Note: the PDK is modified. The flow below ran on IHP SG13G2 with a modified .lib file, in which the cells' delays, pin capacitances and power were randomly rescaled. The results are therefore not those of the original IHP SG13G2. The other PDK files (.lef, .gds, wire RC) are unchanged.

==> config.mk <==
export PLATFORM = ihp-sg13g2
export DESIGN_NAME = nts_api_arbiter
export DESIGN_NICKNAME = d
export VERILOG_FILES = /design/src/rtl/nts_api_arbiter.sv
export SDC_FILE = /design/constraint.sdc
export NUM_CORES = 1
export LEC_CHECK = 0
export ABC_CLOCK_PERIOD_IN_PS = 3430
export BUFFER_PORTS_ARGS = -buffer_cell sg13g2_buf_1
export CAP_MARGIN = 30
export CORE_AREA = 18 18 161 164
export CTS_BUF_LIST = sg13g2_buf_8
export CTS_CLUSTER_SIZE = 5
export DETAILED_ROUTE_END_ITERATION = 10
export DIE_AREA = 0 0 179 182
export LIB_FILES = /design/modified/sg13g2_stdcell_typ_1p20V_25C.lib
export PLACE_DENSITY = 0.9
export SYNTH_ARGS = -nofsm -noshare
export SYNTH_HDL_FRONTEND = slang
export SYNTH_SLANG_ARGS = --single-unit
==> constraint.sdc <==
create_clock -name i_clk -period 3.43 [get_ports i_clk]
set_clock_uncertainty 0.15 [all_clocks]
set_input_delay 0.8575 -clock i_clk [delete_from_list [all_inputs] [get_ports i_clk]]
set_output_delay 0.8575 -clock i_clk [all_outputs]
set_load 0.01 [all_outputs]
==> src/rtl/nts_api_arbiter.sv <==
// Two-requester round-robin arbiter in front of a single-outstanding downstream API port.
// Each transaction is issued once and then completed by a read-data valid or by a timeout abort.
module nts_api_arbiter #(
    parameter logic [7:0] TIMEOUT_CYCLES = 8'd16
) (
    input  logic        i_clk,
    input  logic        i_areset,

    input  logic        i_req0_cs,
    input  logic        i_req0_we,
    input  logic [11:0] i_req0_address,
    input  logic [31:0] i_req0_write_data,
    output logic        o_req0_ack,
    output logic        o_req0_error,

    input  logic        i_req1_cs,
    input  logic        i_req1_we,
    input  logic [11:0] i_req1_address,
    input  logic [31:0] i_req1_write_data,
    output logic        o_req1_ack,
    output logic        o_req1_error,

    output logic [31:0] o_read_data,

    output logic        o_api_cs,
    output logic        o_api_we,
    output logic [11:0] o_api_address,
    output logic [31:0] o_api_write_data,
    input  logic [31:0] i_api_read_data,
    input  logic        i_api_read_data_valid,
    input  logic        i_api_busy,

    output logic [15:0] o_timeout_count
);

    typedef enum logic [1:0] {
        IDLE,
        ISSUE,
        WAIT,
        DONE
    } state_t;

    state_t     state;
    logic       grant;
    logic       prio;
    logic [7:0] wait_cnt;
    logic [7:0] wait_next;

    logic       pick_valid;
    logic       pick;

    // On a tie the requester named by prio wins; prio always points away from the last one served.
    always_comb begin
        pick_valid = i_req0_cs | i_req1_cs;
        pick       = 1'b0;
        if (i_req0_cs && i_req1_cs) begin
            pick = prio;
        end else begin
            pick = i_req1_cs;
        end
        wait_next = wait_cnt + 8'd1;
    end

    always_ff @(posedge i_clk or posedge i_areset) begin
        if (i_areset) begin
            state            <= IDLE;
            grant            <= 1'b0;
            prio             <= 1'b0;
            wait_cnt         <= 8'd0;
            o_req0_ack       <= 1'b0;
            o_req1_ack       <= 1'b0;
            o_req0_error     <= 1'b0;
            o_req1_error     <= 1'b0;
            o_read_data      <= 32'd0;
            o_api_cs         <= 1'b0;
            o_api_we         <= 1'b0;
            o_api_address    <= 12'd0;
            o_api_write_data <= 32'd0;
            o_timeout_count  <= 16'd0;
        end else begin
            o_req0_ack <= 1'b0;
            o_req1_ack <= 1'b0;
            o_api_cs   <= 1'b0;

            case (state)
                IDLE: begin
                    if (pick_valid && !i_api_busy) begin
                        grant            <= pick;
                        prio             <= ~pick;
                        o_api_we         <= pick ? i_req1_we : i_req0_we;
                        o_api_address    <= pick ? i_req1_address : i_req0_address;
                        o_api_write_data <= pick ? i_req1_write_data : i_req0_write_data;
                        o_api_cs         <= 1'b1;
                        state            <= ISSUE;
                    end
                end

                ISSUE: begin
                    wait_cnt <= 8'd0;
                    state    <= WAIT;
                end

                // Valid is tested first so a response in the final allowed cycle still completes cleanly.
                WAIT: begin
                    if (i_api_read_data_valid) begin
                        o_read_data  <= i_api_read_data;
                        o_req0_error <= 1'b0;
                        o_req1_error <= 1'b0;
                        o_req0_ack   <= ~grant;
                        o_req1_ack   <= grant;
                        state        <= DONE;
                    end else if (wait_next == TIMEOUT_CYCLES) begin
                        o_read_data  <= 32'd0;
                        o_req0_error <= ~grant;
                        o_req1_error <= grant;
                        o_req0_ack   <= ~grant;
                        o_req1_ack   <= grant;
                        if (o_timeout_count != 16'hFFFF) begin
                            o_timeout_count <= o_timeout_count + 16'd1;
                        end
                        state        <= DONE;
                    end else begin
                        wait_cnt <= wait_next;
                    end
                end

                DONE: begin
                    o_req0_error <= 1'b0;
                    o_req1_error <= 1'b0;
                    state        <= IDLE;
                end

                default: begin
                    state <= IDLE;
                end
            endcase
        end
    end

endmodule

==> ihp-sg13g2_excerpts/config.mk <==
# From ihp-sg13g2/config.mk (excerpt)
# A value set with ?= is a default, which the design's own settings replace.
export DONT_USE_CELLS += \
sg13g2_lgcp_1 \
sg13g2_sighold \
sg13g2_slgcp_1 \
sg13g2_dfrbp_2
export IO_PLACER_V ?= Metal2
export IO_PLACER_H ?= Metal3
export MIN_ROUTING_LAYER    ?= Metal2
export MAX_ROUTING_LAYER    ?= Metal5
==> ihp-sg13g2_excerpts/tech.lef <==
# From ihp-sg13g2/lef/sg13g2_tech.lef (excerpt)
LAYER Metal2
  TYPE ROUTING ;
  DIRECTION VERTICAL ;
  PITCH 0.48 ;
  WIDTH 0.20 ;
END Metal2
LAYER Metal3
  TYPE ROUTING ;
  DIRECTION HORIZONTAL ;
  PITCH 0.42 ;
  WIDTH 0.20 ;
END Metal3
LAYER Metal4
  TYPE ROUTING ;
  DIRECTION VERTICAL ;
  PITCH 0.48 ;
  WIDTH 0.20 ;
END Metal4
LAYER Metal5
  TYPE ROUTING ;
  DIRECTION HORIZONTAL ;
  PITCH 0.42 ;
  WIDTH 0.20 ;
END Metal5
# From ihp-sg13g2/lef/sg13g2_stdcell.lef (excerpt)
SITE CoreSite
  CLASS CORE ;
  SIZE 0.48 BY 3.78 ;
END CoreSite
==> ihp-sg13g2_excerpts/setRC.tcl <==
# From ihp-sg13g2/setRC.tcl (excerpt)
# kohm/um and pF/um, for estimates until the routed wires are extracted.
set_layer_rc -layer Metal2 -resistance 2.53519E-03 -capacitance 1.69121E-04
set_layer_rc -layer Metal3 -resistance 1.54329E-03 -capacitance 1.82832E-04
set_layer_rc -layer Metal4 -resistance 6.31424E-04 -capacitance 1.66454E-04
set_layer_rc -layer Metal5 -resistance 6.84051E-04 -capacitance 8.57431E-05
set_wire_rc -signal -resistance 2.07259E-03 -capacitance 1.73072E-04
set_wire_rc -clock -resistance 2.48603E-03 -capacitance 1.44812E-04
==> ihp-sg13g2_excerpts/modified/cells.lib <==
/* modified .lib: these are not the original PDK's values */
/* An excerpt, not the whole library; the values are the modified ones that the flow read. It holds,
   for a selection of cell families, the type with the most instances after synthesis (run 1). Some
   cells of the worst setup path after layout (run 1) are included. Some of that path's arcs have
   their delay table, with only the index points near the path's slews and loads. Where several
   tables fit an arc's edges, the slowest sets its delay; tables that set no delay on this path are
   left out. The other tables are samples, cut to their first index points. Other cells, attributes
   and tables are omitted. */
/* /design/modified/sg13g2_stdcell_typ_1p20V_25C.lib (modified) */
library (sg13g2_stdcell_typ_1p20V_25C) {
  delay_model : table_lookup;
  capacitive_load_unit (1,pf);
  leakage_power_unit : "1pW";
  time_unit : "1ns";
  voltage_unit : "1V";
  nom_voltage : 1.2;
  power_lut_template (POWER_7x7ds1) {
    variable_1 : input_transition_time;
    variable_2 : total_output_net_capacitance;
  }
  lu_table_template (TIMING_DELAY_7x7ds1) {
    variable_1 : input_net_transition;
    variable_2 : total_output_net_capacitance;
  }
  power_lut_template (passive_POWER_7x1ds1) {
    variable_1 : input_transition_time;
  }
  cell (sg13g2_a21oi_1) {
    area : 9.072;
    cell_leakage_power : 201.48;
    pin (Y) {
      direction : "output";
      function : "!((A1*A2)+B1)";
      timing () {
        related_pin : "A1";
        timing_sense : negative_unate;
        timing_type : combinational;
        cell_rise (TIMING_DELAY_7x7ds1) {
          index_1 ("0.0186, 0.0966");
          index_2 ("0.001, 0.0234, 0.039");
          values ( \
            "0.0558231, 0.212657, 0.319796", \
            "0.0864509, 0.251283, 0.358927" \
          );
        }
      }
    }
    pin (A1) {
      direction : "input";
      capacitance : 0.00295364;
      rise_capacitance : 0.0029262;
      fall_capacitance : 0.00298108;
    }
    pin (A2) {
      direction : "input";
      capacitance : 0.0029885;
      rise_capacitance : 0.0030339;
      fall_capacitance : 0.0029431;
    }
    pin (B1) {
      direction : "input";
      capacitance : 0.00282072;
      rise_capacitance : 0.00288982;
      fall_capacitance : 0.00275163;
    }
  }
  cell (sg13g2_and2_1) {
    area : 9.072;
    cell_leakage_power : 172.013;
    pin (X) {
      direction : "output";
      function : "(A*B)";
      timing () {
        related_pin : "A";
        timing_sense : positive_unate;
        timing_type : combinational;
        cell_rise (TIMING_DELAY_7x7ds1) {
          index_1 ("0.0186, 0.0966");
          index_2 ("0.001, 0.0234");
          values ( \
            "0.0656345, 0.133731", \
            "0.0975023, 0.166563" \
          );
        }
      }
      internal_power () {
        related_pin : "B";
        rise_power (POWER_7x7ds1) {
          index_1 ("0.0186, 0.0966");
          index_2 ("0.001, 0.0234, 0.039");
          values ( \
            "0.00905876, 0.00952533, 0.00952805", \
            "0.00877296, 0.00919062, 0.0093023" \
          );
        }
      }
    }
    pin (A) {
      direction : "input";
      capacitance : 0.00223745;
      rise_capacitance : 0.00223905;
      fall_capacitance : 0.00223585;
    }
    pin (B) {
      direction : "input";
      capacitance : 0.00223179;
      rise_capacitance : 0.00227876;
      fall_capacitance : 0.00218481;
    }
  }
  cell (sg13g2_buf_1) {
    area : 7.2576;
    cell_leakage_power : 133.484;
    pin (X) {
      direction : "output";
      function : "A";
      timing () {
        related_pin : "A";
        timing_sense : positive_unate;
        timing_type : combinational;
        cell_fall (TIMING_DELAY_7x7ds1) {
          index_1 ("0.0186, 0.0966, 0.174, 0.3294, 0.6408");
          index_2 ("0.001, 0.0234, 0.039, 0.0648");
          values ( \
            "0.0679808, 0.139179, 0.184178, 0.258217", \
            "0.110271, 0.183355, 0.22844, 0.302537", \
            "0.135993, 0.210869, 0.256093, 0.330388", \
            "0.171215, 0.25102, 0.296122, 0.3705", \
            "0.217584, 0.306081, 0.351228, 0.425429" \
          );
        }
      }
    }
    pin (A) {
      direction : "input";
      capacitance : 0.00196915;
      rise_capacitance : 0.00199468;
      fall_capacitance : 0.00194362;
    }
  }
  cell (sg13g2_dfrbpq_1) {
    area : 48.9888;
    cell_leakage_power : 546.252;
    pin (Q) {
      direction : "output";
      function : "IQ";
      timing () {
        related_pin : "CLK";
        timing_sense : non_unate;
        timing_type : rising_edge;
        cell_rise (TIMING_DELAY_7x7ds1) {
          index_1 ("0.0186, 0.0966");
          index_2 ("0.001, 0.0234");
          values ( \
            "0.206332, 0.292454", \
            "0.255926, 0.342807" \
          );
        }
      }
    }
    pin (CLK) {
      direction : "input";
      capacitance : 0.00246502;
      rise_capacitance : 0.00264272;
      fall_capacitance : 0.00225769;
      internal_power () {
        rise_power (passive_POWER_7x1ds1) {
          index_1 ("0.0186, 0.0966, 0.174");
          values ( \
            "0.0117096, 0.0113001, 0.0113281" \
          );
        }
      }
    }
    pin (D) {
      direction : "input";
      capacitance : 0.00126346;
      rise_capacitance : 0.00125448;
      fall_capacitance : 0.00127245;
    }
    pin (RESET_B) {
      direction : "input";
      capacitance : 0.00452713;
      rise_capacitance : 0.00453597;
      fall_capacitance : 0.00451976;
    }
    ff (IQ,IQN) {
      clear : "RESET_B'";
      clocked_on : "CLK";
      next_state : "D";
    }
  }
  cell (sg13g2_inv_1) {
    area : 5.4432;
    cell_leakage_power : 62.3732;
    pin (Y) {
      direction : "output";
      function : "!(A)";
      timing () {
        related_pin : "A";
        timing_sense : negative_unate;
        timing_type : combinational;
        cell_rise (TIMING_DELAY_7x7ds1) {
          index_1 ("0.0186, 0.0966");
          index_2 ("0.001, 0.0234, 0.039");
          values ( \
            "0.0273511, 0.112913, 0.170422", \
            "0.0529784, 0.169414, 0.229215" \
          );
        }
      }
    }
    pin (A) {
      direction : "input";
      capacitance : 0.0028101;
      rise_capacitance : 0.00286082;
      fall_capacitance : 0.0027594;
    }
  }
  cell (sg13g2_mux2_1) {
    area : 18.144;
    cell_leakage_power : 302.997;
    pin (X) {
      direction : "output";
      function : "(!S*A0)+(S*A1)";
      timing () {
        related_pin : "A0";
        timing_sense : positive_unate;
        timing_type : combinational;
        cell_rise (TIMING_DELAY_7x7ds1) {
          index_1 ("0.0186, 0.0966, 0.174");
          index_2 ("0.001, 0.0234");
          values ( \
            "0.0754296, 0.142855", \
            "0.109336, 0.177079", \
            "0.13241, 0.201005" \
          );
        }
      }
    }
    pin (A0) {
      direction : "input";
      capacitance : 0.00255811;
      rise_capacitance : 0.00259717;
      fall_capacitance : 0.00251903;
    }
    pin (A1) {
      direction : "input";
      capacitance : 0.00265384;
      rise_capacitance : 0.00269275;
      fall_capacitance : 0.00261493;
    }
    pin (S) {
      direction : "input";
      capacitance : 0.00464629;
      rise_capacitance : 0.00468886;
      fall_capacitance : 0.00460371;
    }
  }
  cell (sg13g2_nand2_1) {
    area : 7.2576;
    cell_leakage_power : 99.9321;
    pin (Y) {
      direction : "output";
      function : "!(A*B)";
      timing () {
        related_pin : "A";
        timing_sense : negative_unate;
        timing_type : combinational;
        cell_rise (TIMING_DELAY_7x7ds1) {
          index_1 ("0.0186, 0.0966");
          index_2 ("0.001, 0.0234, 0.039");
          values ( \
            "0.0159026, 0.0608022, 0.0910672", \
            "0.0305939, 0.0906591, 0.122004" \
          );
        }
      }
    }
    pin (A) {
      direction : "input";
      capacitance : 0.00291479;
      rise_capacitance : 0.00295692;
      fall_capacitance : 0.00287266;
    }
    pin (B) {
      direction : "input";
      capacitance : 0.0030079;
      rise_capacitance : 0.00312699;
      fall_capacitance : 0.0028888;
    }
  }
  cell (sg13g2_nor2_1) {
    area : 7.2576;
    cell_leakage_power : 72.1434;
    pin (Y) {
      direction : "output";
      function : "!(A+B)";
    }
    pin (A) {
      direction : "input";
      capacitance : 0.00340556;
      rise_capacitance : 0.00337364;
      fall_capacitance : 0.00343748;
    }
    pin (B) {
      direction : "input";
      capacitance : 0.00326935;
      rise_capacitance : 0.0033519;
      fall_capacitance : 0.00318678;
    }
  }
  cell (sg13g2_nor3_1) {
    area : 9.072;
    pin (Y) {
      direction : "output";
      function : "!(A+B+C)";
      timing () {
        related_pin : "C";
        timing_sense : negative_unate;
        timing_type : combinational;
        cell_rise (TIMING_DELAY_7x7ds1) {
          index_1 ("0.0186, 0.0966");
          index_2 ("0.001, 0.0234");
          values ( \
            "0.0516718, 0.240549", \
            "0.0751323, 0.268201" \
          );
        }
      }
    }
    pin (A) {
      direction : "input";
      capacitance : 0.0033723;
      rise_capacitance : 0.00332655;
      fall_capacitance : 0.00341804;
    }
    pin (B) {
      direction : "input";
      capacitance : 0.00338493;
      rise_capacitance : 0.00337417;
      fall_capacitance : 0.00339571;
    }
    pin (C) {
      direction : "input";
      capacitance : 0.00324661;
      rise_capacitance : 0.00333332;
      fall_capacitance : 0.0031599;
    }
  }
  cell (sg13g2_o21ai_1) {
    area : 9.072;
    cell_leakage_power : 153.234;
    pin (Y) {
      direction : "output";
      function : "!((A1+A2)*B1)";
      timing () {
        related_pin : "A1";
        timing_sense : negative_unate;
        timing_type : combinational;
        cell_rise (TIMING_DELAY_7x7ds1) {
          index_1 ("0.0966, 0.174");
          index_2 ("0.001, 0.0234");
          values ( \
            "0.108697, 0.291876", \
            "0.129828, 0.323492" \
          );
        }
      }
      timing () {
        related_pin : "B1";
        timing_sense : negative_unate;
        timing_type : combinational;
        when : "(!A1 * A2)";
        cell_fall (TIMING_DELAY_7x7ds1) {
          index_1 ("0.174, 0.3294, 0.6408");
          index_2 ("0.001, 0.0234, 0.039");
          values ( \
            "0.0710864, 0.22647, 0.305878", \
            "0.0871855, 0.285805, 0.378793", \
            "0.107949, 0.371385, 0.489612" \
          );
        }
      }
      internal_power () {
        related_pin : "B1";
        rise_power (POWER_7x7ds1) {
          index_1 ("0.0186, 0.0966");
          index_2 ("0.001, 0.0234");
          values ( \
            "0.0017434, 0.00227209", \
            "0.00158552, 0.00202911" \
          );
        }
      }
    }
    pin (A1) {
      direction : "input";
      capacitance : 0.00310183;
      rise_capacitance : 0.00318705;
      fall_capacitance : 0.00301661;
    }
    pin (A2) {
      direction : "input";
      capacitance : 0.00307335;
      rise_capacitance : 0.00324534;
      fall_capacitance : 0.00290137;
    }
    pin (B1) {
      direction : "input";
      capacitance : 0.00295286;
      rise_capacitance : 0.00303565;
      fall_capacitance : 0.00287007;
    }
  }
  cell (sg13g2_or2_1) {
    area : 9.072;
    cell_leakage_power : 182.683;
    pin (X) {
      direction : "output";
      function : "(A+B)";
      timing () {
        related_pin : "A";
        timing_sense : positive_unate;
        timing_type : combinational;
        cell_rise (TIMING_DELAY_7x7ds1) {
          index_1 ("0.0186, 0.0966");
          index_2 ("0.001, 0.0234");
          values ( \
            "0.0698947, 0.151703", \
            "0.115978, 0.198435" \
          );
        }
      }
    }
    pin (A) {
      direction : "input";
      capacitance : 0.002765;
      rise_capacitance : 0.00275442;
      fall_capacitance : 0.00277557;
    }
    pin (B) {
      direction : "input";
      capacitance : 0.00257277;
      rise_capacitance : 0.00263084;
      fall_capacitance : 0.0025147;
    }
  }
  cell (sg13g2_xnor2_1) {
    area : 14.5152;
    cell_leakage_power : 196.715;
    pin (Y) {
      direction : "output";
      function : "!(A^B)";
      timing () {
        related_pin : "A";
        timing_sense : non_unate;
        timing_type : combinational;
        cell_rise (TIMING_DELAY_7x7ds1) {
          index_1 ("0.0186, 0.0966");
          index_2 ("0.001, 0.0234");
          values ( \
            "0.0707149, 0.24234", \
            "0.106519, 0.284158" \
          );
        }
      }
    }
    pin (A) {
      direction : "input";
      capacitance : 0.00444121;
      rise_capacitance : 0.00446743;
      fall_capacitance : 0.00441499;
    }
    pin (B) {
      direction : "input";
      capacitance : 0.00401976;
      rise_capacitance : 0.00403659;
      fall_capacitance : 0.00400294;
    }
  }
}
# results with the modified .lib
## Yosys cells after proc, flatten, opt, wreduce, memory -nomap -nowiden

Index checks and enable logic that the tools add are counted.

- Memory bits (read-only): 0
- Bits in registers: 110
- Memories: 0
- Input port bits: 128
- Latch bits: 0
- Logic and storage cells: 69
- RAM bits: 0
- Output and inout port bits: 98

- Bitwise gates (word level): 4
- Multiplexer cells: 27
- Equal/unequal tests: 9
- $lt $le $gt $ge: 0
- Reductions and logical operators: 13
- Div/mod/pow operators: 0
- Shift-type cells: 0
- Add/subtract/negate cells: 2
- Multipliers: 0

Operators by type and width:

| kind | count |
|---|---|
| 32-bit 2-to-1 mux | 3 |
| 16-bit by 1-bit adder with 16-bit output, second input constant | 1 |
| 8-bit 2-to-1 mux | 2 |
| 16-bit != test, second input constant | 1 |
| 8-bit case mux with 2 select lines | 1 |
| 1-bit 2-to-1 mux | 14 |
| 12-bit 2-to-1 mux | 1 |
| 8-bit by 1-bit adder with 8-bit output, second input constant | 1 |
| 8-bit by 5-bit == test with 1-bit output, second input constant | 1 |
| 2-bit case mux with 4 select lines | 1 |
| 2-bit AND reduction | 4 |
| 2-bit 2-to-1 mux | 3 |
| 2-bit != test, second input constant | 3 |
| 2-bit nonzero test | 3 |
| 2-bit == test, second input constant | 2 |
| 1-bit case mux with 2 select lines | 2 |
| 4-bit AND reduction | 1 |
| 3-bit != test, second input constant | 1 |
| 1-bit NOT | 3 |
| 3-bit AND reduction | 1 |
| 2-bit by 1-bit == test with 1-bit output, second input constant | 1 |
| 1-bit logical AND | 2 |
| 2-bit zero test | 1 |
| 1-bit zero test | 1 |
| 1-bit OR | 1 |

## Longest topological paths before layout

Gate-level depths: netlist (run 1).

- Depth after elaboration: 5
- Depth in mapped cells: 9
- Gate-level depth less buffers: 5

## Least setup slack after synthesis (run 1)

Ideal clock, no wire load.

- Kind: input to register
- Start: input port i_req0_cs
- End: register o_api_write_data[10]
- Setup slack: 1.627 ns
- Required time: 3.108 ns
- Data arrival time: 1.481 ns
- Buffers on the path: 2
- Cell stages on the path: 7
- Setup time: 0.172 ns
- Path through: nand2b_1 and2_1 buf_2 buf_1 and2_1 a21oi_1 o21ai_1

- Longest elaborated chain between the ends: 3
- Elaborated cells between the ends (all ways): 6
- Those cells by class: mux: 2; bitwise: 1; reduce/logical: 3

Ends and longest elaborated chain:

| what | RTL line | RTL |
|---|---|---|
| start, declared | 9 | `input logic i_req0_cs,` |
| 1-bit logical AND / 1-bit OR (equally long branches) | 56, 54 |  |
| 1-bit 2-to-1 mux / 1-bit logical AND (equally long branches) | 56, 87 |  |
| 32-bit 2-to-1 mux / 2-bit AND reduction (equally long branches) | - |  |
| end signal, assigned | 92 | `o_api_write_data <= pick ? i_req1_write_data : i_req0_write_data;` |
| end, declared | 28 | `output logic [31:0] o_api_write_data,` |

Parallel ways exist; a longest one is shown, timed or not.
A chain may end at the register's enable or synchronous reset.

## Worst setup path after layout (run 1)

- Start: input port i_api_busy
- End: register o_api_write_data[6]

- Longest elaborated chain between the ends: 3

Ends and longest elaborated chain:

| what | RTL line | RTL |
|---|---|---|
| start, declared | 31 | `input logic i_api_busy,` |
| 1-bit zero test | 87 | `if (pick_valid && !i_api_busy) begin` |
| 1-bit logical AND | 87 |  |
| 2-bit AND reduction (no line) | - |  |

Every way passes these cells.

## Use of the excerpt's cells after synthesis (run 1)

Cells by type:

| cell | count | area of all instances (µm²) |
|---|---|---|
| dfrbpq_1 | 110 | 5,388.8 |
| nand2_1 | 57 | 413.7 |
| o21ai_1 | 53 | 480.8 |
| and2_1 | 51 | 462.7 |
| a21oi_1 | 45 | 408.2 |
| inv_1 | 38 | 206.8 |
| buf_1 | 16 | 116.1 |
| xnor2_1 | 14 | 203.2 |
| nor2_1 | 8 | 58.1 |
| mux2_1 | 3 | 54.4 |
| nor3_1 | 2 | 18.1 |
| or2_1 | 2 | 18.1 |
| other types (16) | 101 | 1,156.3 |
| all cells | 500 | 8,985.4 |

## Worst setup path after layout (run 1), arc by arc

Loads are pin plus wire capacitance. Wire resistance can move a delay away from a plain table lookup.

- Kind: input to register
- Input arrival: 0.8575 ns

Arcs:

| cell | arc | edge in and out | wire delay to the input (ns) | slew at the input (ns) | load (pF) | arc delay (ns) |
|---|---|---|---|---|---|---|
| buf_1 | A->X | fall->fall | 0.0000 | 0.0001 | 0.0084 | 0.0813 |
| nor3_1 | C->Y | fall->rise | 0.0001 | 0.0444 | 0.0132 | 0.1634 |
| o21ai_1 | B1->Y | rise->fall | 0.0003 | 0.1869 | 0.0266 | 0.2474 |
| buf_1 | A->X | fall->fall | 0.0009 | 0.2067 | 0.0353 | 0.2533 |
| buf_1 | A->X | fall->fall | 0.0004 | 0.1495 | 0.0308 | 0.2235 |
| buf_1 | A->X | fall->fall | 0.0003 | 0.1317 | 0.0298 | 0.2141 |
| o21ai_1 | A1->Y | fall->rise | 0.0004 | 0.1273 | 0.0044 | 0.1453 |

- Data arrival time: 2.1882 ns
- Required time: 3.3876 ns
- Setup slack: 1.1993 ns

# results with the modified .lib
==> results of run 1 <==
where the power goes:
part | switching [W] | internal [W]
logic | 0.000560 | 0.000509
registers | 0.000150 | 0.00250
clock network | 0.000265 | 0.000597
total | 0.000975 | 0.00361
registers in the layout, summed over array words and instances (netlist names), 2 cells and up:
signal / count
state: 2
o_read_data: 32
o_timeout_count: 16
o_api_address: 12
wait_cnt: 8
o_api_write_data: 32
worst paths after layout:
kind / end / slack [ps] / cells after the start
worst max-delay path: o_api_write_data[6] / 1200 / 7
worst min-delay path: o_api_write_data[31] / 190 / 2
worst max register to register: o_read_data[27] / 1350 / 7
worst min register to register: o_api_write_data[31] / 190 / 2
max in group asynchronous: o_timeout_count[2] / 1450 / 5
min in group asynchronous: o_api_write_data[15] / 1030 / 3
kinds of logic (layout without fill, tap and decap cells):
group | count (synthesis) | count (layout) | synth area share [%]
buffers and inverters | 72 | 343 | 6.40
xor gates and xnor gates | 18 | 18 | 2.91
DFF | 110 | 110 | 60.0
muxes | 3 | 3 | 0.606
and+or+nand+nor | 164 | 164 | 16.0
AOI/OAI and AO/OA | 133 | 133 | 14.2
critical path, delay by kind of cell:
kind / cells / cell delay (ps)
buffers and inverters: 4 / 760
AO/OA/AOI/OAI: 2 / 400
AND/OR/NAND/NOR: 1 / 160
routing by layer:
metal,vias to the layer above,global-route usage (%),share of wire [%]
Metal5,-,0,0
Metal1,2323,-,-
Metal4,0,0,2.0
Metal2,1936,20.1,54
Metal3,76,12.6,44
area by class of cell:
type / count / area, um2
Sequential cell: 110 / 5390
Multi-Input combinational cell: 318 / 3020
Clock inverter: 2 / 10.9
Timing Repair Buffer: 286 / 2080
Inverter: 38 / 209
Fill cell: 1126 / 9370
Clock buffer: 17 / 401
through the flow:
step | total power [W] | hold slack (ps) | setup WS, ps | instances
2_1_floorplan | 0.00326 | 180 | 937 | 500
3_3_place_gp | 0.00370 | 175 | 907 | 752
3_5_place_dp | 0.00375 | 181 | 855 | 752
4_1_cts | 0.00462 | 198 | 1170 | 771
5_1_grt | 0.00479 | 213 | 1070 | 771
6_report | 0.00458 | 191 | 1200 | 771
cell usage in the layout (no fill, tap or decap), drive strengths merged, types with 2 or more instances in the layout:
master and instances:
and4 2, nor2b 4, nand2 57, nand2b 8, nor4 3, inv 40, nor2 8, a22oi 34
xnor2 14, o21ai 53, and2 51, mux2 3, nor3 3, nand4 11, buf 303, xor2 4
dfrbpq 110, nand3 13, or2 2, a21oi 46
==> run_results.csv, run 1 <==
group,metric,value,unit
status,status,"complete, but fails checks",
status,violations,"max-fanout violations",
timing,worstMarginPinSlew,493,ps
timing,fmax,0.448,GHz
yosys,yosys_warnings,1,
placed_design,gp_congestion,0.606,
timing,drv_fanout,1,
cts,cts.clk_slew.worst_paths,40,ps
cts,postCtsSetupRepairBufs,0,
timing,period_minus_slack,2230,ps
critical_path,crit_start,"i_api_busy",
cts,cts_buffers,17,
cts,cts.htree.levels,4,
cts,ctsHoldBuffers,0,
finish,area_growth_syn_to_layout,23.6,%
critical_path,crit_path_end_kind,"flip-flop",
drt,routed_via_density,5.62,
cts,cts_tree,"built",
cts,cts_resized,0,
die,num_rows,38,
timing,setup_viol,0,
critical_path,crit_path_start_kind,"primary input",
hold_path,hp-start,"o_api_write_data[31]",
timing,maxSlewHeadroom,80.3,%
timing,period_share,65.0,%
yosys,synth.avg_cell_area,18.0,um2
yosys,synth_cell_types,28,
pwr,p_leak,720,nW
critical_path,cp_common_cell,"buf_1",
timing,setup_tns,0,ps
timing,rsz0062_at_grt,"false",
critical_path,arrival,2190,ps
finish,antenna_cells,0,
global_route,track_usage,8.01,%
die,dieArea,32600,um2
placed_design,post_dp_cell_area,10700,um2
yosys,yosysTopAreaCell,"dfrbpq_1",
pwr,ir_drop,4410,uV
die,core_region_area,20500,um2
global_route,first_global_vias,4411,
drt,metal3WireLength,8.82,mm
critical_path,r2r_start,"wait_cnt[0]",
drt,ant_nets,0,
timing,finalHoldViolations,0,
drt,wl_metal4,399,um
die,num_io_pins,226,
critical_path,worst-setup-path-type,"in -> reg",
global_route,grt_pass1_wl,30.0,mm
yosys,ys.flop_type,"dfrbpq_1",
yosys,yosys-top-cells-count,"dfrbpq_1, nand2_1, o21ai_1",
yosys,synth_area,8990,um2
placed_design,numPortBuffers,225,
placed_design,dp_hpwl,16.6,mm
pwr,p_per_area,413,nW/um2
finish,postLayoutCellArea,11100,um2
yosys,synth_nets,628,
global_route,grt-ovfl-total,0,
critical_path,cp_max_fo,8,
drt,vias,4335,
yosys,yosysMostFrequentCell,"dfrbpq_1",
die,die_h,182,um
cts,root_buffer,"buf_8",
critical_path,cp_slowest_cell,"o21ai_1",
yosys,synth_top_area_share,60.0,%
global_route,antenna_found_initial,0,
yosys,synth.area.top_cells,"dfrbpq_1, o21ai_1, and2_1, nand2_1, a21oi_1",
drt,drt_iter0_drc,217,
drt,drc,0,
yosys,synthCells,500,
drt,drt_wl_total,19.9,mm
finish,fin_util,54.3,%
job,maxCapViolCount,0,
die,taps,0,
die,start_util,43.9,%
yosys,ys_ff_latch,110,
finish,drive_above_1_share,2.85,%
drt,wl_metal2,10.7,mm
timing,drv_slew,0,
drt,post_drt_wl_per_cell,25.8,um
drt,drt-pass1-iter-count,4,
critical_path,cpPeakStageDelay,250,ps
critical_path,crit_chain,"buf_1 -> nor3_1 -> o21ai_1 -> buf_1 -> buf_1 -> buf_1 -> o21ai_1",
cts,cts_buffer_depth,2,
critical_path,worstPathRequired,3390,ps
cts,cts.sinks,110,
finish,final_nets,899,
yosys,yosysSeqAreaShare,60.0,%
cts,clock_latency,290,ps
die,dieWidth,179,um
global_route,grt_max_degree,17,
hold_path,hold_path.class,"reg -> reg",
Note: power is estimated with default switching activity, not from simulation.
==> run 2: changes to the inputs <==
ABC_AREA = 1   (was unset)
ABC_CLOCK_PERIOD_IN_PS = 2100   (was 3430)
PLACE_DENSITY = 0.89   (was 0.9)
clock period = 2.1 ns   (was 3.43 ns; I/O delays follow)
# results with the modified .lib
==> run 2 against run 1 <==
Effect of this change:
- non-clock buffer count up 8
- the run still ends with max-fanout violations unresolved
- flip-flop and latch count stayed put
- setup slack got worse by 890 ps
- core utilization is 2.1 points higher
==> run_results.csv, run 2 <==
group,metric,value,unit
yosys,ys_ff_latch,110,
yosys,yosysMostFrequentCell,"nand2_1",
global_route,grtUsagemetal3,14.3,%
finish,final_nets,1007,
global_route,grt_util_metal4,0.0406,%
cts,postCtsSetupRepairBufs,0,
cts,cts.clk_slew.worst_paths,40,ps
die,taps,0,
critical_path,crit_path_end_kind,"flip-flop",
job,maxCapViolCount,0,
pwr,p_leak,686,nW
global_route,grt-ovfl-total,0,
critical_path,worst-path-stages,12,
hold_path,min_path_cells,2,
yosys,yosys_warnings,1,
critical_path,ff2ff_path_depth,12,
cts,cts.htree.levels,4,
critical_path,worst-setup-path-type,"reg -> reg",
yosys,synthCells,593,
placed_design,numPortBuffers,225,
placed_design,gp_congestion,0.605,
placed_design,dp_hpwl,17.2,mm
global_route,grt-busiest-layer,"Metal2",
pwr,ir_drop,12700,uV
global_route,grt_pass1_wl,31.9,mm
critical_path,cp_slowest_cell,"buf_1",
critical_path,cpPeakStageDelay,290,ps
drt,drc,0,
yosys,synth.area.top_cells,"dfrbpq_1, nand2_1, nand3_1, o21ai_1, inv_1",
finish,antenna_cells,0,
critical_path,cp_max_fo,8,
drt,ant_nets,0,
critical_path,crit_family,"simple AND/OR/NAND/NOR gates",
timing,period_share,85.1,%
finish,top_regs,"o_api_write_data: 32 flops, o_read_data: 32 flops, o_timeout_count: 16 flops",
yosys,yosysSeqAreaShare,57.6,%
timing,finalHoldViolations,0,
hold_path,hold_path.class,"reg -> reg",
timing,maxSlewHeadroom,88.5,%
timing,period_minus_slack,1790,ps
finish,fin_util,56.4,%
die,num_io_pins,226,
die,start_util,45.7,%
cts,ctsHoldBuffers,0,
global_route,antenna_found_initial,0,
yosys,yosysTopAreaCell,"dfrbpq_1",
yosys,synth_nets,721,
cts,cts.sinks,110,
die,core_region_area,20500,um2
finish,final_common_cell,"buf_1",
pwr,finalPower,0.00744,W
drt,post_drt_wl_per_cell,23.3,um
pwr,p_per_area,645,nW/um2
global_route,grt.metal2_usage,20.3,%
status,violations,"max-fanout violations",
finish,layout_common_cells,"buf_1, nand2_1, dfrbpq_1, nand3_1, inv_1",
cts,cts_resized,0,
die,die_h,182,um
yosys,synth_area,9360,um2
global_route,track_usage,8.53,%
critical_path,worstPathRequired,2040,ps
critical_path,arrival,1730,ps
yosys,synth_top_area_share,57.6,%
timing,worstMarginPinSlew,289,ps
die,num_rows,38,
critical_path,crit_chain,"nand3_1 -> nor2_2 -> nand2_1 -> nor2_2 -> nand2_1 -> nand2_1 -> nand2_1 -> nand3_1 -> and2_1 -> buf_1 -> nand2_1 -> o21ai_1",
critical_path,crit_path_start_kind,"flip-flop",
drt,drt_wl_total,20.5,mm
cts,clock_latency,290,ps
timing,setup_viol,0,
die,dieWidth,179,um
cts,cts_buffer_depth,2,
global_route,first_global_vias,4988,
yosys,ys.flop_type,"dfrbpq_1",
cts,root_buffer,"buf_8",
die,dieArea,32600,um2
timing,hold-worst-slack,199,ps
finish,drive_above_1_share,6.03,%
yosys,yosys-top-cells-count,"nand2_1, dfrbpq_1, nand3_1",
global_route,grt_max_degree,17,
timing,drv_fanout,1,
timing,rsz0062_at_grt,"false",
cts,cts_buffers,17,
critical_path,cp_common_cell,"nand2_1",
drt,drt_iter0_drc,247,
critical_path,r2r_slack,310,ps
drt,routed_via_density,5.28,
cts,cts_tree,"built",
timing,setup_tns,0,ps
yosys,synth_cell_types,27,
timing,fmax,0.559,GHz
yosys,synth.avg_cell_area,15.8,um2
drt,drt-pass1-iter-count,4,
critical_path,path_buf_inv,1,
timing,drv_slew,0,
status,status,"complete, but fails checks",
drt,vias,4644,
finish,area_growth_syn_to_layout,23.3,%
[run 2: area by class of cell]
class                           count  area, um2
Clock inverter                      2       10.9
Multi-Input combinational cell    391       3230
Inverter                           65        363
Fill cell                        1103       8930
Clock buffer                       17        401
Sequential cell                   110       5390
Timing Repair Buffer              294       2150
[run 2: power by group]
part | internal, W | switching [W]
registers | 0.00410 | 0.000247
logic | 0.000815 | 0.000878
clock network | 0.000974 | 0.000426
[run 2: worst paths after layout]
| kind | from | end |
|---|---|---|
| worst max-delay path | wait_cnt[1] | o_read_data[8] |
| worst min-delay path | o_read_data[31] | o_read_data[31] |
| worst max register to register | wait_cnt[1] | o_read_data[8] |
| worst min register to register | o_read_data[31] | o_read_data[31] |
| max in group asynchronous | i_areset | o_timeout_count[2] |
| min in group asynchronous | i_areset | o_read_data[9] |
[run 2: stage by stage]
stage | cells | instance area [um2] | setup WS (ps)
after global placement | 860 | 11100 | 301
after floorplan | 593 | 9370 | 551
final | 879 | 11500 | 312
after CTS | 879 | 11500 | 319
after global routing | 879 | 11500 | 123
after detailed placement | 860 | 11100 | 217
[run 2: kinds of logic (layout without fill, tap and decap cells)]
family,after synthesis,after routing,share of synthesized area [%]
buffers and inverters,92,378,7.91
AOI/OAI and AO/OA,48,48,4.75
DFF,110,110,57.6
and+or+nand+nor,341,341,29.5
xor gates and xnor gates,2,2,0.310
[run 2: worst reg2reg max path, stage delays in order (launching register included)]
cell and delay [ps]:
dfrbpq_1 280, nand3_1 120, nor2_2 90, nand2_1 70
nor2_2 80, nand2_1 50, nand2_1 40, nand2_1 50
nand3_1 40, and2_1 200, buf_1 290, nand2_1 80
o21ai_1 70
[run 2: layer usage]
layer	vias to the layer above	wire length, um
Metal5	-	0
Metal4	0	438
Metal3	88	9590
Metal2	2036	10500
Metal1	2520	-
==> run 3: changes to the inputs <==
BUFFER_PORTS_ARGS = unset   (was -buffer_cell sg13g2_buf_1)
CORE_AREA = 18 18 150 153   (was 18 18 161 164)
DIE_AREA = 0 0 168 171   (was 0 0 179 182)
DONT_BUFFER_PORTS = 1   (was unset)
PLACE_DENSITY = 0.85   (was 0.89)
# results with the modified .lib
==> run 3 against run 2 <==
Effect of this change:
- the run still ends with max-fanout violations unresolved
- critical path depth decreased by 1
- first-iteration DRC count down 15%
- clock power is essentially flat
- count of clock-buffer cells in the layout unchanged
- power down 6.1%
- register-to-register slack got worse by 100 ps
- sequential share of layout area increased by 7.9 points
- cell area decreased by 15%
- critical path type unchanged
- highest routed layer unchanged
==> run_results.csv, run 3 (synthesis gave the netlist of run 2 again) <==
group,metric,value,unit
drt,drc,0,
status,violations,"max-fanout violations",
finish,finalNonFillerCells,648,
timing,fmax,0.529,GHz
finish,area_growth_syn_to_layout,5.37,%
cts,clock_latency,290,ps
die,start_util,53.8,%
finish,ff_latch_area,5390,um2
timing,period_share,90.1,%
global_route,grt_util_metal4,0,%
placed_design,numPortBuffers,0,
global_route,grt-ovfl-total,0,
finish,drive_above_1_share,8.02,%
global_route,first_global_vias,4095,
cts,ctsHoldBuffers,0,
finish,final_common_cell,"nand2_1",
pwr,switching_share,21.3,%
critical_path,cp_common_cell,"nand4_1",
cts,cts_resized,0,
job,maxCapViolCount,0,
cts,cts.clk_slew.worst_paths,40,ps
pwr,p_leak,577,nW
drt,routed_via_density,6.30,
pwr,seq_power_share,66.5,%
die,taps,0,
critical_path,crit_chain,"nand4_1 -> nor2b_2 -> nand4_1 -> nor2b_2 -> nand4_1 -> nor2b_2 -> nand4_1 -> buf_1 -> nand2_1 -> nand2_1 -> nand2_1",
timing,worstMarginPinSlew,267,ps
finish,postLayoutCellArea,9860,um2
timing,drv_slew,0,
global_route,grt-busiest-layer,"Metal2",
pwr,p_clk_share,20.5,%
hold_path,min_path_cells,2,
hold_path,hold_path.class,"in -> reg",
placed_design,post-place-cells,629,
critical_path,cp_slowest_cell,"dfrbpq_1",
critical_path,worst-setup-path-type,"reg -> reg",
placed_design,gp_congestion,0.605,
cts,cts.sinks,110,
drt,ant_nets,0,
timing,setup_tns,0,ps
global_route,grtUsagemetal3,13.8,%
drt,vias,4084,
critical_path,arrival,1880,ps
cts,cts.htree.levels,4,
die,core_region_area,17400,um2
global_route,antenna_found_initial,0,
status,status,"complete, but fails checks",
placed_design,dp_hpwl,16.2,mm
critical_path,worstPathRequired,2090,ps
finish,final_nets,776,
cts,cts_tree,"built",
die,dieArea,28700,um2
drt,drt_iter0_drc,211,
timing,period_minus_slack,1890,ps
global_route,grt_pass1_wl,29.6,mm
drt,drt-pass1-iter-count,4,
pwr,ir_drop,11200,uV
timing,hold-worst-slack,182,ps
finish,fillers,918,
timing,setup_viol,0,
placed_design,post_dp_cell_area,9450,um2
finish,antenna_cells,0,
global_route,grt_max_degree,17,
cts,cts_buffer_depth,2,
finish,layout_common_cells,"nand2_1, dfrbpq_1, nand3_1, inv_1, buf_1",
die,dieWidth,168,um
critical_path,ff2ff_path_depth,11,
critical_path,crit_path_end_kind,"flip-flop",
critical_path,r2r_start,"o_timeout_count[3]",
pwr,p_per_area,709,nW/um2
die,num_io_pins,226,
pwr,p_sw,0.00149,W
drt,post_drt_wl_per_cell,30.0,um
critical_path,r2r_slack,210,ps
drt,drt_wl_total,19.4,mm
die,die_h,171,um
hold_path,hp-start,"i_req1_write_data[29]",
finish,multi_input_area,3230,um2
pwr,combPwrFrac,13.0,%
critical_path,cp_max_fo,8,
global_route,grt.metal2_usage,24.1,%
timing,finalHoldViolations,0,
hold_path,worstHoldEndpoint,"o_api_write_data[29]",
timing,maxSlewHeadroom,89.3,%
cts,cts_buffers,17,
cts,root_buffer,"buf_8",
critical_path,cpPeakStageDelay,350,ps
critical_path,crit_path_start_kind,"flip-flop",
cts,postCtsSetupRepairBufs,0,
global_route,track_usage,9.14,%
timing,rsz0062_at_grt,"false",
pwr,intPower,0.00550,W
timing,drv_fanout,1,
finish,top_regs,"o_api_write_data: 32 flops, o_read_data: 32 flops, o_timeout_count: 16 flops",
critical_path,r2r-end,"o_timeout_count[7]",
die,num_rows,35,
## run 3: through the flow
stage / setup WS [ps] / power [W] / util, %
2_1_floorplan: 551 / 0.00525 / -
3_3_place_gp: 243 / 0.00554 / 54.3
3_5_place_dp: 156 / 0.00561 / 54.3
4_1_cts: 205 / 0.00704 / 56.7
5_1_grt: 58.5 / 0.00729 / 56.7
6_report: 208 / 0.00699 / 56.7
## run 3: critical path: cells and delay by family (launching register included)
family                 cells  cell delay (ps)
buffers and inverters      1              260
DFF                        1              350
and+or+nand+nor           10              990
## run 3: worst max path at each step
stage	from	slack (ps)	end	depth (start not counted)
after floorplan	i_areset	550	grant	1
after global placement	i_req0_cs	240	o_api_address[6]	9
after detailed placement	i_req0_cs	160	o_api_address[1]	9
after CTS	o_timeout_count[3]	210	o_timeout_count[7]	11
after global routing	o_timeout_count[3]	60	o_timeout_count[7]	11
final	o_timeout_count[3]	210	o_timeout_count[7]	11
## run 3: per-layer routing
layer | wire [um] | share of wire (%)
Metal5 | 0 | 0
Metal4 | 359 | 1.8
Metal3 | 8460 | 43
Metal2 | 10600 | 55
## run 3: power groups by stage
stage | combinational (W) | sequential [W] | clock (W)
2_1_floorplan | 0.000763 | 0.00448 | 0
3_3_place_gp | 0.000839 | 0.00470 | 0
3_5_place_dp | 0.000911 | 0.00470 | 0
4_1_cts | 0.000906 | 0.00467 | 0.00147
5_1_grt | 0.00104 | 0.00472 | 0.00154
6_report | 0.000911 | 0.00465 | 0.00143
## run 3: layout make-up
cell class | count | area share (%)
multi-input combinational | 391 | 32.8
clock buffer | 17 | 4.06
sequential | 110 | 54.6
inverter | 65 | 3.68
clock inverter | 2 | 0.110
timing repair buffer | 63 | 4.75
